===== config.mk =====
export PLATFORM = ihp-sg13g2
export DESIGN_NAME = load_store_unit_flat
export DESIGN_NICKNAME = d
export VERILOG_FILES = /design/src/rtl/load_store_unit_if.sv /design/src/rtl/load_store_unit.sv /design/src/flat_wrapper.sv
export SDC_FILE = /design/constraint.sdc
export NUM_CORES = 1
export LEC_CHECK = 0
export BUFFER_PORTS_ARGS = -buffer_cell sg13g2_buf_2
export CAP_MARGIN = 30
export CORE_MARGIN = 20
export CORE_UTILIZATION = 42
export DETAILED_ROUTE_END_ITERATION = 12
export PLACE_DENSITY = 0.66
export RECOVER_POWER = 25
export SLEW_MARGIN = 20
export SYNTH_ARGS = -nofsm -noshare
export SYNTH_HDL_FRONTEND = slang
export SYNTH_SLANG_ARGS = --single-unit

===== constraint.sdc =====
create_clock -name clock -period 3.6 [get_ports clock]
set_input_delay 0.54 -clock clock [delete_from_list [all_inputs] [get_ports clock]]
set_output_delay 0.54 -clock clock [all_outputs]
set_load 0.05 [all_outputs]

===== src/rtl/load_store_unit_if.sv =====
// Request/response channel (requester <-> LSU) and memory port (LSU <-> memory)
// for the load/store unit.
interface lsu_req_if;
  logic        req_valid;
  logic        req_ready;
  logic        req_write;
  logic [1:0]  req_size;
  logic        req_unsigned;
  logic [63:0] req_addr;
  logic [63:0] req_wdata;
  logic        resp_valid;
  logic [63:0] resp_rdata;
  logic        resp_fault;

  modport master (output req_valid, req_write, req_size, req_unsigned, req_addr, req_wdata,
                  input  req_ready, resp_valid, resp_rdata, resp_fault);
  modport slave  (input  req_valid, req_write, req_size, req_unsigned, req_addr, req_wdata,
                  output req_ready, resp_valid, resp_rdata, resp_fault);
endinterface

interface lsu_mem_if;
  logic [63:0] mem_address;
  logic [63:0] write_data;
  logic        mem_write;
  logic        mem_read;
  logic [63:0] read_data;

  modport master (output mem_address, write_data, mem_write, mem_read, input read_data);
  modport slave  (input mem_address, write_data, mem_write, mem_read, output read_data);
endinterface


===== src/rtl/load_store_unit.sv =====
// Single-outstanding load/store unit on a 64-bit byte-addressed memory port.
// Define LSU_MISALIGN_CHECK_EN to fault on accesses not aligned to their size.
module load_store_unit #(
  parameter int unsigned MEM_BYTES = 64
) (
  input  logic       clock,
  input  logic       reset_n,
  lsu_req_if.slave   req,
  lsu_mem_if.master  mem
);
  typedef enum logic [1:0] {IDLE, ACCESS, WRITE, RESP} state_t;

  typedef struct packed {
    logic        write;
    logic [1:0]  size;
    logic        uns;
    logic [63:0] addr;
    logic [63:0] wdata;
  } lsu_req_t;

  localparam logic [63:0] MAX_ADDR = 64'(MEM_BYTES - 8);

  state_t      state, nxt;
  lsu_req_t    rq;
  logic [63:0] merge_q, rdata_q;
  logic        fault_q;
  logic        fault, full_st;
  logic [63:0] mask, ext;
  logic [63:0] rd;

  assign rd      = mem.read_data;
  assign full_st = rq.write && (rq.size == 2'd3);

  always_comb begin
    mask = '1;
    ext  = rd;
    case (rq.size)
      2'd0: begin
        mask = 64'h0000_0000_0000_00ff;
        ext  = rq.uns ? {56'b0, rd[7:0]} : {{56{rd[7]}}, rd[7:0]};
      end
      2'd1: begin
        mask = 64'h0000_0000_0000_ffff;
        ext  = rq.uns ? {48'b0, rd[15:0]} : {{48{rd[15]}}, rd[15:0]};
      end
      2'd2: begin
        mask = 64'h0000_0000_ffff_ffff;
        ext  = rq.uns ? {32'b0, rd[31:0]} : {{32{rd[31]}}, rd[31:0]};
      end
      default: begin
        mask = '1;
        ext  = rd;
      end
    endcase
  end

  // Unsigned compare: addresses near 2^64 fault rather than wrapping.
`ifdef LSU_MISALIGN_CHECK_EN
  logic [2:0] align;
  always_comb begin
    case (rq.size)
      2'd0:    align = 3'b000;
      2'd1:    align = 3'b001;
      2'd2:    align = 3'b011;
      default: align = 3'b111;
    endcase
  end
  assign fault = (rq.addr > MAX_ADDR) || (|(rq.addr[2:0] & align));
`else
  assign fault = (rq.addr > MAX_ADDR);
`endif

  always_ff @(posedge clock or negedge reset_n) begin
    if (!reset_n) state <= IDLE;
    else          state <= nxt;
  end

  always_comb begin
    nxt = state;
    case (state)
      IDLE:    if (req.req_valid) nxt = ACCESS;
      ACCESS:  nxt = (fault || !rq.write || full_st) ? RESP : WRITE;
      WRITE:   nxt = RESP;
      default: nxt = IDLE;
    endcase
  end

  // Strobes decode straight from state so reset kills them within the cycle.
  always_comb begin
    req.req_ready   = (state == IDLE);
    req.resp_valid  = (state == RESP);
    mem.mem_address = '0;
    mem.write_data  = '0;
    mem.mem_write   = 1'b0;
    mem.mem_read    = 1'b0;
    case (state)
      ACCESS: if (!fault) begin
        mem.mem_address = rq.addr;
        if (full_st) begin
          mem.mem_write  = 1'b1;
          mem.write_data = rq.wdata;
        end else begin
          mem.mem_read = 1'b1;
        end
      end
      WRITE: begin
        mem.mem_address = rq.addr;
        mem.mem_write   = 1'b1;
        mem.write_data  = merge_q;
      end
      default: ;
    endcase
  end

  always_ff @(posedge clock or negedge reset_n) begin
    if (!reset_n) begin
      rq      <= '0;
      merge_q <= '0;
      rdata_q <= '0;
      fault_q <= 1'b0;
    end else begin
      if (state == IDLE && req.req_valid) begin
        rq.write <= req.req_write;
        rq.size  <= req.req_size;
        rq.uns   <= req.req_unsigned;
        rq.addr  <= req.req_addr;
        rq.wdata <= req.req_wdata;
      end
      if (state == ACCESS) begin
        fault_q <= fault;
        rdata_q <= (fault || rq.write) ? '0 : ext;
        merge_q <= (rd & ~mask) | (rq.wdata & mask);
      end
    end
  end

  assign req.resp_rdata = rdata_q;
  assign req.resp_fault = fault_q;
endmodule


===== src/flat_wrapper.sv =====
// flat-port wrapper written by rule: the top's interface ports become plain ports
module load_store_unit_flat 
#(
  parameter int unsigned MEM_BYTES = 64
)
  (clock, reset_n, req_req_valid, req_req_write, req_req_size, req_req_unsigned, req_req_addr, req_req_wdata, req_req_ready, req_resp_valid, req_resp_rdata, req_resp_fault, mem_mem_address, mem_write_data, mem_mem_write, mem_mem_read, mem_read_data);
  lsu_req_if req_i ();
  lsu_mem_if mem_i ();
  input  logic clock;
  input  logic reset_n;
  input wire logic [$bits(req_i.req_valid)-1:0] req_req_valid;
  input wire logic [$bits(req_i.req_write)-1:0] req_req_write;
  input wire logic [$bits(req_i.req_size)-1:0] req_req_size;
  input wire logic [$bits(req_i.req_unsigned)-1:0] req_req_unsigned;
  input wire logic [$bits(req_i.req_addr)-1:0] req_req_addr;
  input wire logic [$bits(req_i.req_wdata)-1:0] req_req_wdata;
  output wire logic [$bits(req_i.req_ready)-1:0] req_req_ready;
  output wire logic [$bits(req_i.resp_valid)-1:0] req_resp_valid;
  output wire logic [$bits(req_i.resp_rdata)-1:0] req_resp_rdata;
  output wire logic [$bits(req_i.resp_fault)-1:0] req_resp_fault;
  output wire logic [$bits(mem_i.mem_address)-1:0] mem_mem_address;
  output wire logic [$bits(mem_i.write_data)-1:0] mem_write_data;
  output wire logic [$bits(mem_i.mem_write)-1:0] mem_mem_write;
  output wire logic [$bits(mem_i.mem_read)-1:0] mem_mem_read;
  input wire logic [$bits(mem_i.read_data)-1:0] mem_read_data;
  assign req_i.req_valid = req_req_valid;
  assign req_i.req_write = req_req_write;
  assign req_i.req_size = req_req_size;
  assign req_i.req_unsigned = req_req_unsigned;
  assign req_i.req_addr = req_req_addr;
  assign req_i.req_wdata = req_req_wdata;
  assign req_req_ready = req_i.req_ready;
  assign req_resp_valid = req_i.resp_valid;
  assign req_resp_rdata = req_i.resp_rdata;
  assign req_resp_fault = req_i.resp_fault;
  assign mem_mem_address = mem_i.mem_address;
  assign mem_write_data = mem_i.write_data;
  assign mem_mem_write = mem_i.mem_write;
  assign mem_mem_read = mem_i.mem_read;
  assign mem_i.read_data = mem_read_data;
  load_store_unit #(.MEM_BYTES(MEM_BYTES)) u_core (.clock(clock), .reset_n(reset_n), .req(req_i), .mem(mem_i));
endmodule

* Word level (Yosys, flattened, before mapping)
Cells that the tools add are included.
** Word-level totals
- Register bits :: 263
- Input bits :: 199
** Operators by class
- Magnitude comparators :: 1
- Equal/unequal tests :: 7
- Multiplexer cells :: 20
- Bitwise operators :: 4
- Reduce and logical (&&, ||, !) cells :: 8
** Operators by type and width (count)
- 2-to-1 mux 64 bit :: 7
- case mux 64 bit (3 select lines) :: 2
- case mux 64 bit (2 select lines) :: 2
- AND 64 bit :: 2
- greater-than comparator 64 x 6 -> 1 bit (second input constant) :: 1
- inverter 64 bit :: 1
- bitwise OR 64 bit :: 1
- == test 2 bit (second input constant) :: 4
- 2-to-1 mux 1 bit :: 6
- case mux 2 bit (3 select lines) :: 1
- == test 2 x 1 -> 1 bit (second input constant) :: 2
- logical NOT 2 bit :: 2
- logical OR 1 bit :: 3
- logical AND 1 bit :: 2
- 2-to-1 mux 2 bit :: 1
- inequality test 2 bit (second input constant) :: 1
- case mux 1 bit (2 select lines) :: 1
- logical NOT 1 bit :: 1

* Longest topological paths before layout
Gate-level depths: netlist of run 1.
- Word-level depth :: 5
- Mapped depth :: 8
- Gate-level depth less buffers :: 4

* Worst setup path before layout of run 1
Ideal clock, no wire load.
- Path type :: flip-flop to output port
- Start point :: register u_core.rq[100] (netlist bit)
- End point :: output port mem_mem_read
- Arrival :: 1495 ps
- Path slack :: 1565 ps
- Cell stages (with the launch flop) :: 7
- Cell sequence :: dfrbpq_1 -> nor4_1 -> and4_1 -> buf_8 -> buf_2 -> nand2b_1 -> nor4_1
** Between the ends
- Longest elaborated chain between the ends :: 3
** Ends and longest elaborated chain
- start, declared :: RTL line load_store_unit.sv:24 : lsu_req_t rq;
- greater-than comparator 64 x 6 -> 1 bit :: RTL line load_store_unit.sv:70 : assign fault = (rq.addr > MAX_ADDR);
- 2-to-1 mux 1 bit :: RTL line load_store_unit.sv:97 : ACCESS: if (!fault) begin
- 2-to-1 mux 1 bit :: RTL line load_store_unit.sv:96 : case (state)
- end, declared :: RTL line flat_wrapper.sv:24 : output wire logic [$bits(mem_i.mem_read)-1:0] mem_mem_read;
Every way passes these cells.

* Final worst setup path of run 1
- Start point :: register u_core.rq[99] (netlist bit)
- End point :: output port mem_write_data[58]
** Between the ends
- Longest elaborated chain between the ends :: 3
** Ends and longest elaborated chain
- greater-than comparator 64 x 6 -> 1 bit :: RTL line load_store_unit.sv:70
- 2-to-1 mux 64 bit :: RTL line load_store_unit.sv:97
- case mux 64 bit (2 select lines) :: RTL line load_store_unit.sv:96
- end, declared :: RTL line flat_wrapper.sv:22 : output wire logic [$bits(mem_i.write_data)-1:0] mem_write_data;
Every way passes these cells.

==> impl_results.md, run 1 <==
- Status: finished clean
- Slew margin rel.: between 70% and 80%
- DR vias: between 10000 and 15000
- Synthesized area per cell: roughly 19 sq um
- Reg2reg start: u_core.rq[119]
- Number of global-route vias before repair: 13100
- Reg2reg path depth: 9
- Final instance area: 31600 sq um
- Reg clk slew, reported paths: around 0.030 ns
- First-pass GRT wire length: about 100000 microns
- # Post-CTS Setup Buffers: 0
- Register area share after synthesis: around 50%
- Pre-antenna DRT Iters: 4
- Hold_buf cts: 0
- Sink Count: approximately 260
- Distinct cells, synth: 27
- Layout overhead on the synthesized area: 22.5%
- Worst Setup EP: mem_write_data[58]
- Register bit total from synthesis: around 260
- Area leader, netlist: dfrbpq_1
- Critical path class: reg -> out
- Mapped Cells: about 1400
- CP Max Fanout: 8
- Yosys warns: 1
- Setup violators final: 0
- Pins over their fanout limit: 0
- Root Buffer: buf_8
- Top cell type's share of synthesized area: between 40% and 50%
- Hold WC Path Type: reg -> reg
- # fillers: between 3000 and 4000
- Die span in y: approximately 290 microns
- Placed Instances: approximately 1900
- RSZ-0062 raised after global routing: no
- WL/cell: roughly 36 microns
- Crit path launch type: flop
- Count leader, synth: dfrbpq_1
- Top cells by area, synth: dfrbpq_1, mux2_1, o21ai_1, and2_1, nand2_1
- MaxCap Viol Count: 0
- DR iter-0 viols: 860
- Port Buf Inserts: just under 400
- Vias per std cell: approximately 6.6
- CP Data Required Time: ~3.1 ns
- Largest net degree at the start of global routing: 9
- Hold_ws: 0.279 ns
- Critical Path Start: u_core.rq[99]
- Non-filler cells, final: 1922
- Placed Area: approximately 30000 sq um
- Num CTS Buffers: 42
- HPWL after detailed placement: 58600 microns
- Ant. Diodes: 0
- Final min period: about 2.9 ns
- H-Tree Depth: 3
- Layout cell share with drive strength beyond 1: between 20% and 30%
- CP endpoint kind: primary output
- Max Root-Sink Buffers: 3
- Die area: 82900 sq um
- Die width: 288 microns
- Tot GR Track Use: a little over a tenth
- CORE AREA: 59900 sq um
- Power density over cell area: a little over 400 nW/um^2
- Final Hold Viols: 0
- DRC violation count after routing: 0
- Worst-Skew Late Latency: about 0.31 ns
- Fin Clk Skew: 0.0144 ns
- Synth Flop Type: dfrbpq_1
- Fin. max-slew vios: 0
- Initial antenna violation count: 0
- Post_cts resized: 0
- Synth cell count leaders: dfrbpq_1, mux2_1, nand2_1, o21ai_1, and2_1
- Grt total ovfl: 0
- Initial core utilization: between 40% and 50%
- Static Leakage: 1.98 uW
- Fmax: 0.348 GHz
- Antenna Nets Post-Route: 0
- # rows: 64
- VDD IR max: 6.54 mV
- Fin Setup TNS: 0 ns
- Mapped cell area: between 20000 and 30000 sq um
- I/O pins: 396
- Final #Nets: about 2100
- Worst-Margin Slew: between 0.6 and 0.7 ns
- Tcrit/Tclk final: about four fifths
- Crit path DAT: 2.33 ns
- Reg2reg setup slack: 1.50 ns
- Reg2reg end: u_core.req.resp_rdata[53]
- GPL Wtd Cong: 0.636
- CTS tree: done
- Fin util: between 50% and 60%
- Tap Count: 0
- Final wirelength: approximately 70000 microns
- Mapped Nets: roughly 1600
-- sequential cells by signal, summed over array words and instances, names as in the netlist --
signal                 count
u_core.merge_q            64
u_core.req.resp_rdata     64
u_core.state               2
u_core.rq                132
u_core.req.resp_fault      1
-- final cells by class --
| cell class | instances | area [sq um] | area share [%] |
|---|---|---|---|
| Sequential cell | 263 | 12900 | 40.8 |
| Inverter | 2 | 10.9 | 0.0344 |
| Clock buffer | 49 | 2030 | 6.41 |
| Timing Repair Buffer | 647 | 5370 | 17.0 |
| Clock inverter | 1 | 5.44 | 0.0172 |
| Multi-Input combinational cell | 960 | 11300 | 35.8 |
-- power by group --
| group | switching [uW] | internal (uW) | total (uW) |
|---|---|---|---|
| Clock | 903 | 1790 | 2700 |
| Combinational | 2290 | 1740 | 4030 |
| Sequential | 549 | 5490 | 6040 |
-- how the worst min path moves through the flow --
stage / from / to / slack, ns / cells after the start
after floorplan: u_core.merge_q[16] / u_core.merge_q[16] / 0.26 / 2
after global placement: u_core.req.resp_rdata[40] / u_core.req.resp_rdata[40] / 0.27 / 2
after detailed placement: u_core.req.resp_rdata[24] / u_core.req.resp_rdata[24] / 0.28 / 2
after CTS: u_core.req.resp_rdata[51] / u_core.req.resp_rdata[51] / 0.28 / 2
after global routing: u_core.req.resp_rdata[28] / u_core.req.resp_rdata[28] / 0.29 / 2
final: u_core.req.resp_rdata[27] / u_core.req.resp_rdata[27] / 0.28 / 2
-- kinds of logic after synthesis --
group	share of synthesized area [%]
AO/OA/AOI/OAI	8.84
buffers and inverters	6.19
AND/OR/NAND/NOR	19.4
flip-flops	49.9
multiplexers	15.6
-- routing by layer --
layer   wire (microns)  track usage (%)  share of wire (%)  vias to the layer above
Metal2           33100             24.3                 47                     6034
Metal1               -                -                  -                     6259
Metal3           34300             18.9                 49                      347
Metal4            2720            0.511                3.9                        2
Metal5              27                0              0.039                        -
-- cell usage in the layout, fill, tap and decap left out --
| master | Yosys | routed |
|---|---|---|
| or4_1 | 48 | 48 |
| dfrbpq_1 | 263 | 263 |
| inv_1 | 2 | 3 |
| buf_16 | 0 | 40 |
| a221oi_1 | 33 | 33 |
| buf_1 | 64 | 277 |
| nor2_1 | 6 | 6 |
| a22oi_1 | 17 | 17 |
| buf_8 | 12 | 9 |
| nand2b_1 | 4 | 4 |
| and2_1 | 123 | 123 |
| o21ai_1 | 151 | 151 |
| nor4_2 | 5 | 5 |
| nand3_1 | 3 | 3 |
| and3_1 | 34 | 34 |
| nand4_1 | 90 | 90 |
| a21o_1 | 8 | 8 |
| mux2_1 | 222 | 222 |
| nor3_1 | 4 | 4 |
| a21oi_1 | 16 | 16 |
| nor2_2 | 1 | 1 |
| and4_1 | 1 | 1 |
| nand2_1 | 153 | 153 |
| nor2b_1 | 29 | 29 |
| buf_2 | 62 | 370 |
| nor4_1 | 10 | 10 |
| or3_1 | 2 | 2 |
-- through the flow --
stage	total power [uW]	worst slack, ns
after CTS	12800	0.738
after floorplan	8850	1.57
after detailed placement	10100	1.10
after global placement	9980	1.17
after global routing	13300	0.542
final	12800	0.727
-- worst max-delay path, stage by stage (launching register included) --
cell and delay [ns]:
dfrbpq_1 0.19, nor4_1 0.35, and4_1 0.33, buf_2 0.16
buf_1 0.14, buf_1 0.18, buf_1 0.20, nand4_1 0.15
o21ai_1 0.14, buf_2 0.18
Note: power is estimated with default switching activity, not from simulation.
==> inputs of run 2 (changes only) <==
clock period = 2.65 ns   (was 3.6 ns; I/O delays follow)
==> run 2 against run 1 <==
Against the previous run: via count is the same; total power up 36%; hold slack got worse by 0.0011 ns; sequential share of layout area shrank 0.38 points; count of clock-buffer cells in the layout did not move; critical endpoint is now mem_write_data[38]; global-route usage increased by 0.13 points; non-clock buffer count is 19 higher; first-iteration DRC count increased by 2.2%.
==> impl_results.md, run 2 (same netlist as run 1, synthesis figures left out) <==
- Status: finished clean
- HPWL after detailed placement: around 60000 microns
- Reg2reg start: u_core.rq[73]
- Commonest non-fill, non-tap cell in the layout: buf_2
- Reg2reg end: u_core.req.resp_rdata[26]
- Non-filler cells, final: around 1900
- I/O pins: around 400
- Net Sw Frac: around 29%
- Root Buffer: buf_8
- Hold_buf cts: 0
- Number of global-route vias before repair: 13300
- # fillers: approximately 3300
- Pins over their fanout limit: 0
- Reg2reg setup slack: approximately 0.65 ns
- Worst-Margin Slew: 0.432 ns
- Antenna Nets Post-Route: 0
- Largest net degree at the start of global routing: 9
- Die span in y: 288 microns
- Grt total ovfl: 0
- Crit path depth: 8
- Clk pwr share: 21.2%
- Sequential share of power: roughly 47%
- # Post-CTS Setup Buffers: 0
- Placed Instances: around 1900
- Reg clk slew, reported paths: 0.03 ns
- WP buf/inv: 4
- Cells along the critical path: nor4_1, nand4_1, or3_1, buf_4, buf_2, buf_1, o21ai_1, buf_2
- Vias per std cell: approximately 6.5
- Max Root-Sink Buffers: 3
- Slew margin rel.: around 83%
- Power density over cell area: 545 nW/um^2
- Critical Path Start: u_core.rq[73]
- WL/cell: 36.5 microns
- Crit path launch type: flop
- Setup violators final: 0
- Final Hold Viols: 0
- Worst path slowest cell: or3_1
- CORE AREA: around 60000 sq um
- Pre-antenna DRT Iters: 4
- DR vias: 12600
- Max reg flops: around 130
- Hold WC Path Type: in -> reg
- Ant. Diodes: 0
- RSZ-0062 raised after global routing: no
- Fin Clk Skew: between 0.01 and 0.015 ns
- Fin. max-slew vios: 0
- Static Leakage: slightly below 2 uW
- GPL Wtd Cong: 0.640
- CP peak stage delay: around 0.31 ns
- Sink Count: about 260
- DR iter-0 viols: ~880
- CP endpoint kind: primary output
- Post_cts resized: 0
- Die area: between 80000 and 90000 sq um
- Layout cell share with drive strength beyond 1: between 20 and 25%
- Initial antenna violation count: 0
- Worst-Skew Late Latency: 0.31 ns
- Layout overhead on the synthesized area: 23.7%
- Tcrit/Tclk final: ~90%
- # rows: 64
- Port Buf Inserts: 395
- Final wirelength: around 70000 microns
- Final #Nets: about 2100
- Num CTS Buffers: 42
- Reg2reg path depth: 9
- Net switching power: slightly above 5000 uW
- CP Data Required Time: around 2.3 ns
- First-pass GRT wire length: 102000 microns
- Int Pwr: around 12000 uW
- Tap Count: 0
- Worst Setup EP: mem_write_data[38]
- Critical path class: reg -> out
- Largest Register: u_core.rq
- Most frequent cells in the layout: buf_2, dfrbpq_1, buf_1
- Fin Setup TNS: 0 ns
- Tot GR Track Use: 10.9%
- VDD IR max: around 15 mV
- Die width: ~290 microns
- Fmax: about 0.41 GHz
- CP Max Fanout: 8
- CTS tree: done
- Comb power frac: roughly a third
- DRC violation count after routing: 0
- Crit path DAT: roughly 2 ns
- MaxCap Viol Count: 0
- Final min period: 2.44 ns
- CP dominant cell by count: buf_2
- H-Tree Depth: 3
- Fin util: 53.3%
- CP top delay family: simple AND/OR/NAND/NOR gates
- Initial core utilization: a little over two fifths
run 2: metrics by stage:
step	area (sq um)	hold WS, ns	total power, uW	worst slack (ns)
final	31900	0.278	17400	0.210
after global routing	31900	0.232	18100	0.00711
after CTS	31900	0.235	17400	0.118
after detailed placement	29900	0.276	13700	0.467
after global placement	29900	0.273	13600	0.516
after floorplan	25800	0.263	12000	0.758
run 2: area by class of cell:
cell class                 instances  area [sq um]  share of cell area, %
sequential                       263         12900                   40.4
timing repair buffer             666          5640                   17.7
clock buffer                      49          2030                   6.35
inverter                           2          10.9                 0.0341
clock inverter                     1          5.44                 0.0171
multi-input combinational        960         11300                   35.5
run 2: power groups by stage:
stage	Combinational, uW	Clock (uW)	Sequential (uW)
2_1_floorplan	4100	0	7920
3_3_place_gp	5410	0	8200
3_5_place_dp	5490	0	8230
4_1_cts	5510	3690	8200
5_1_grt	5930	3820	8330
6_report	5510	3680	8200
run 2: worst min-delay path by stage:
stage                                    startpoint                        end  cells after the start  slack (ns)
after global placement    u_core.req.resp_rdata[10]  u_core.req.resp_rdata[10]                      2        0.27
after CTS                         req_req_wdata[34]              u_core.rq[34]                      2        0.24
after detailed placement         u_core.merge_q[28]         u_core.merge_q[28]                      2        0.28
after global routing              req_req_wdata[59]              u_core.rq[59]                      2        0.23
after floorplan                  u_core.merge_q[16]         u_core.merge_q[16]                      2        0.26
final                             req_req_wdata[59]              u_core.rq[59]                      2        0.28
run 2: layer usage:
metal / track usage [%] / wire length (microns)
Metal2: 25.0 / 33900
Metal3: 18.8 / 34000
Metal4: 0.500 / 2860
Metal5: 0 / 15
==> inputs of run 3 (changes only) <==
PLACE_DENSITY = 0.68   (was 0.66)
clock period = 2.17 ns   (was 2.65 ns; I/O delays follow)
==> run 3 against run 2 <==
Against the previous run: first-iteration DRC count fell by 20%; critical path type unchanged; critical endpoint is now mem_write_data[33]; total power is 23% higher; setup slack got worse by 0.11 ns; combinational power rose by 25%; cell area grew 1.8%; non-clock buffer count rose by 24; sequential share of layout area decreased by 0.70 points; count of clock-buffer cells in the layout is the same; clock power increased by 21%.
==> impl_results.md, run 3 (same netlist as run 1, synthesis figures left out) <==
- Sequential share of power: between 40% and 50%
- Fin. max-slew vios: 0
- Critical path class: reg -> out
- DR iter-0 viols: around 700
- I/O pins: a little under 400
- Hold wc startpoint: req_req_wdata[48]
- Fin Setup TNS: 0 ns
- Reg2reg setup slack: about 0.4 ns
- Worst-Skew Late Latency: just over 0.3 ns
- Hold WC Path Type: in -> reg
- Net switching power: 6250 uW
- Layout cell share with drive strength beyond 1: between 20% and 30%
- Cells along the critical path: nor4_2, nand4_1, or3_1, buf_4, buf_1, buf_4, o21ai_1, buf_4
- Pre-antenna DRT Iters: 5
- Antenna Nets Post-Route: 0
- Layout overhead on the synthesized area: 25.9%
- Final wirelength: just over 70000 microns
- CORE AREA: 59900 sq um
- Status: finished clean
- Die width: between 200 and 300 microns
- CP dominant cell by count: buf_4
- DRC violation count after routing: 0
- CP Data Required Time: 1.84 ns
- Fin Clk Skew: ~0.011 ns
- Tcrit/Tclk final: roughly 95%
- Final Hold Viols: 0
- Die span in y: around 290 microns
- Port Buf Inserts: roughly 400
- WL/cell: around 36 microns
- Tot GR Track Use: between 10% and 20%
- Reg2reg end: u_core.req.resp_rdata[22]
- Die area: 82900 sq um
- MaxCap Viol Count: 0
- Power density over cell area: 659 nW/um^2
- DR vias: ~13000
- CTS tree: done
- Largest net degree at the start of global routing: 9
- Static Leakage: 1.95 uW
- Reg2reg path depth: 8
- Number of global-route vias before repair: ~13000
- First-pass GRT wire length: around 100000 microns
- Final instance area: between 30000 and 40000 sq um
- Initial core utilization: a little over two fifths
- Setup violators final: 0
- # rows: 64
- Num CTS Buffers: 42
- Reg2reg start: u_core.rq[100]
- RSZ-0062 raised after global routing: yes
- Hold_buf cts: 0
- Max Root-Sink Buffers: 3
- Crit path launch type: flop
- Clk pwr share: a little over a fifth
- Final #Nets: ~2200
- CP top delay family: simple AND/OR/NAND/NOR gates
- Slew margin rel.: 82.4%
- Placed Area: roughly 30000 sq um
- Reg clk slew, reported paths: 0.02 ns
- Critical Path Start: u_core.rq[114]
- Initial antenna violation count: 0
- H-Tree Depth: 3
- Int Pwr: 15100 uW
- Hold path cells: 2
- Net Sw Frac: about 29%
- Worst-Margin Slew: 0.442 ns
- Sink Count: approximately 260
- Pins over their fanout limit: 0
- Crit path DAT: between 1.5 and 2 ns
- Root Buffer: buf_8
- CP endpoint kind: primary output
- CP peak stage delay: around 0.22 ns
- Final min period: approximately 2.1 ns
- Largest Register: u_core.rq
- VDD IR max: about 11 mV
- HPWL after detailed placement: around 59000 microns
- Grt total ovfl: 0
- Commonest non-fill, non-tap cell in the layout: buf_2
- Worst path slowest cell: dfrbpq_1
- Tap Count: 0
- CP Max Fanout: 8
- Vias per std cell: approximately 6.5
- WP buf/inv: 4
- Fmax: slightly below 0.5 GHz
- Max reg flops: roughly 130
- Most frequent cells in the layout: buf_2, dfrbpq_1, buf_1
- GPL Wtd Cong: between 0.6 and 0.7
- Ant. Diodes: 0
- Worst hold endpoint: u_core.rq[48]
- Comb power frac: approximately a third
run 3: changes by cell type in the layout (fill, tap and decap cells not counted), moves of 4 or more:
cell	change
buf_1	-17
buf_4	+37
buf_8	+4
nor4_1	-5
nor4_2	+5
run 3: how the worst max path moves through the flow:
stage	to	slack, ns	cells after the start
after floorplan	mem_mem_read	0.35	6
after global placement	mem_write_data[23]	0.28	8
after detailed placement	mem_write_data[27]	0.21	8
after CTS	mem_write_data[15]	0.007	8
after global routing	mem_write_data[10]	-0.04	8
final	mem_write_data[33]	0.10	8
run 3: what timing repair did:
item	in CTS	in global routing
hold endpoints to repair	0	0
setup buffers	2	6
cloned	0	0
resized for setup	14	62
pin swaps	2	22
endpoints found under the setup margin	57	57
run 3: layout make-up:
type	count	area, sq um
Fill cell	3257	27400
Sequential cell	263	12900
Multi-Input combinational cell	960	11400
Timing Repair Buffer	690	6150
Clock buffer	49	2030
Inverter	2	10.9
Clock inverter	1	5.44
run 3: power by group through the flow:
stage	combinational, uW	sequential (uW)	clock (uW)
6_report	6890	10100	4460
4_1_cts	6770	10100	4500
5_1_grt	7380	10200	4650
3_5_place_dp	6720	10100	0
3_3_place_gp	6610	10000	0
2_1_floorplan	5000	9670	0
run 3: worst reg2reg max path, stage delays in order, from the launching register on:
cell and delay [ns]:
dfrbpq_1 0.20, nor4_2 0.21, buf_1 0.12, nand4_1 0.25
buf_1 0.23, buf_1 0.18, buf_1 0.16, or4_1 0.22
o21ai_1 0.09
run 3: per-stage QoR:
stage / worst slack, ns / cells / power, uW / utilization (%) / hold slack [ns]
2_1_floorplan: 0.350 / 1382 / 14700 / - / 0.263
3_3_place_gp: 0.278 / 1907 / 16600 / 50.1 / 0.270
3_5_place_dp: 0.206 / 1907 / 16800 / 50.1 / 0.276
4_1_cts: 0.00740 / 1959 / 21300 / 53.7 / 0.170
5_1_grt: -0.0374 / 1965 / 22200 / 54.2 / 0.161
6_report: 0.103 / 1965 / 21400 / 54.2 / 0.211
run 3: metal layers:
metal	vias to the layer above	GRT usage, %	routed length (microns)	share of wire, %
Metal1	6345	-	-	-
Metal5	-	0	73	0.10
Metal4	8	0.302	2770	3.9
Metal3	415	18.7	34000	48
Metal2	6090	25.3	34400	48
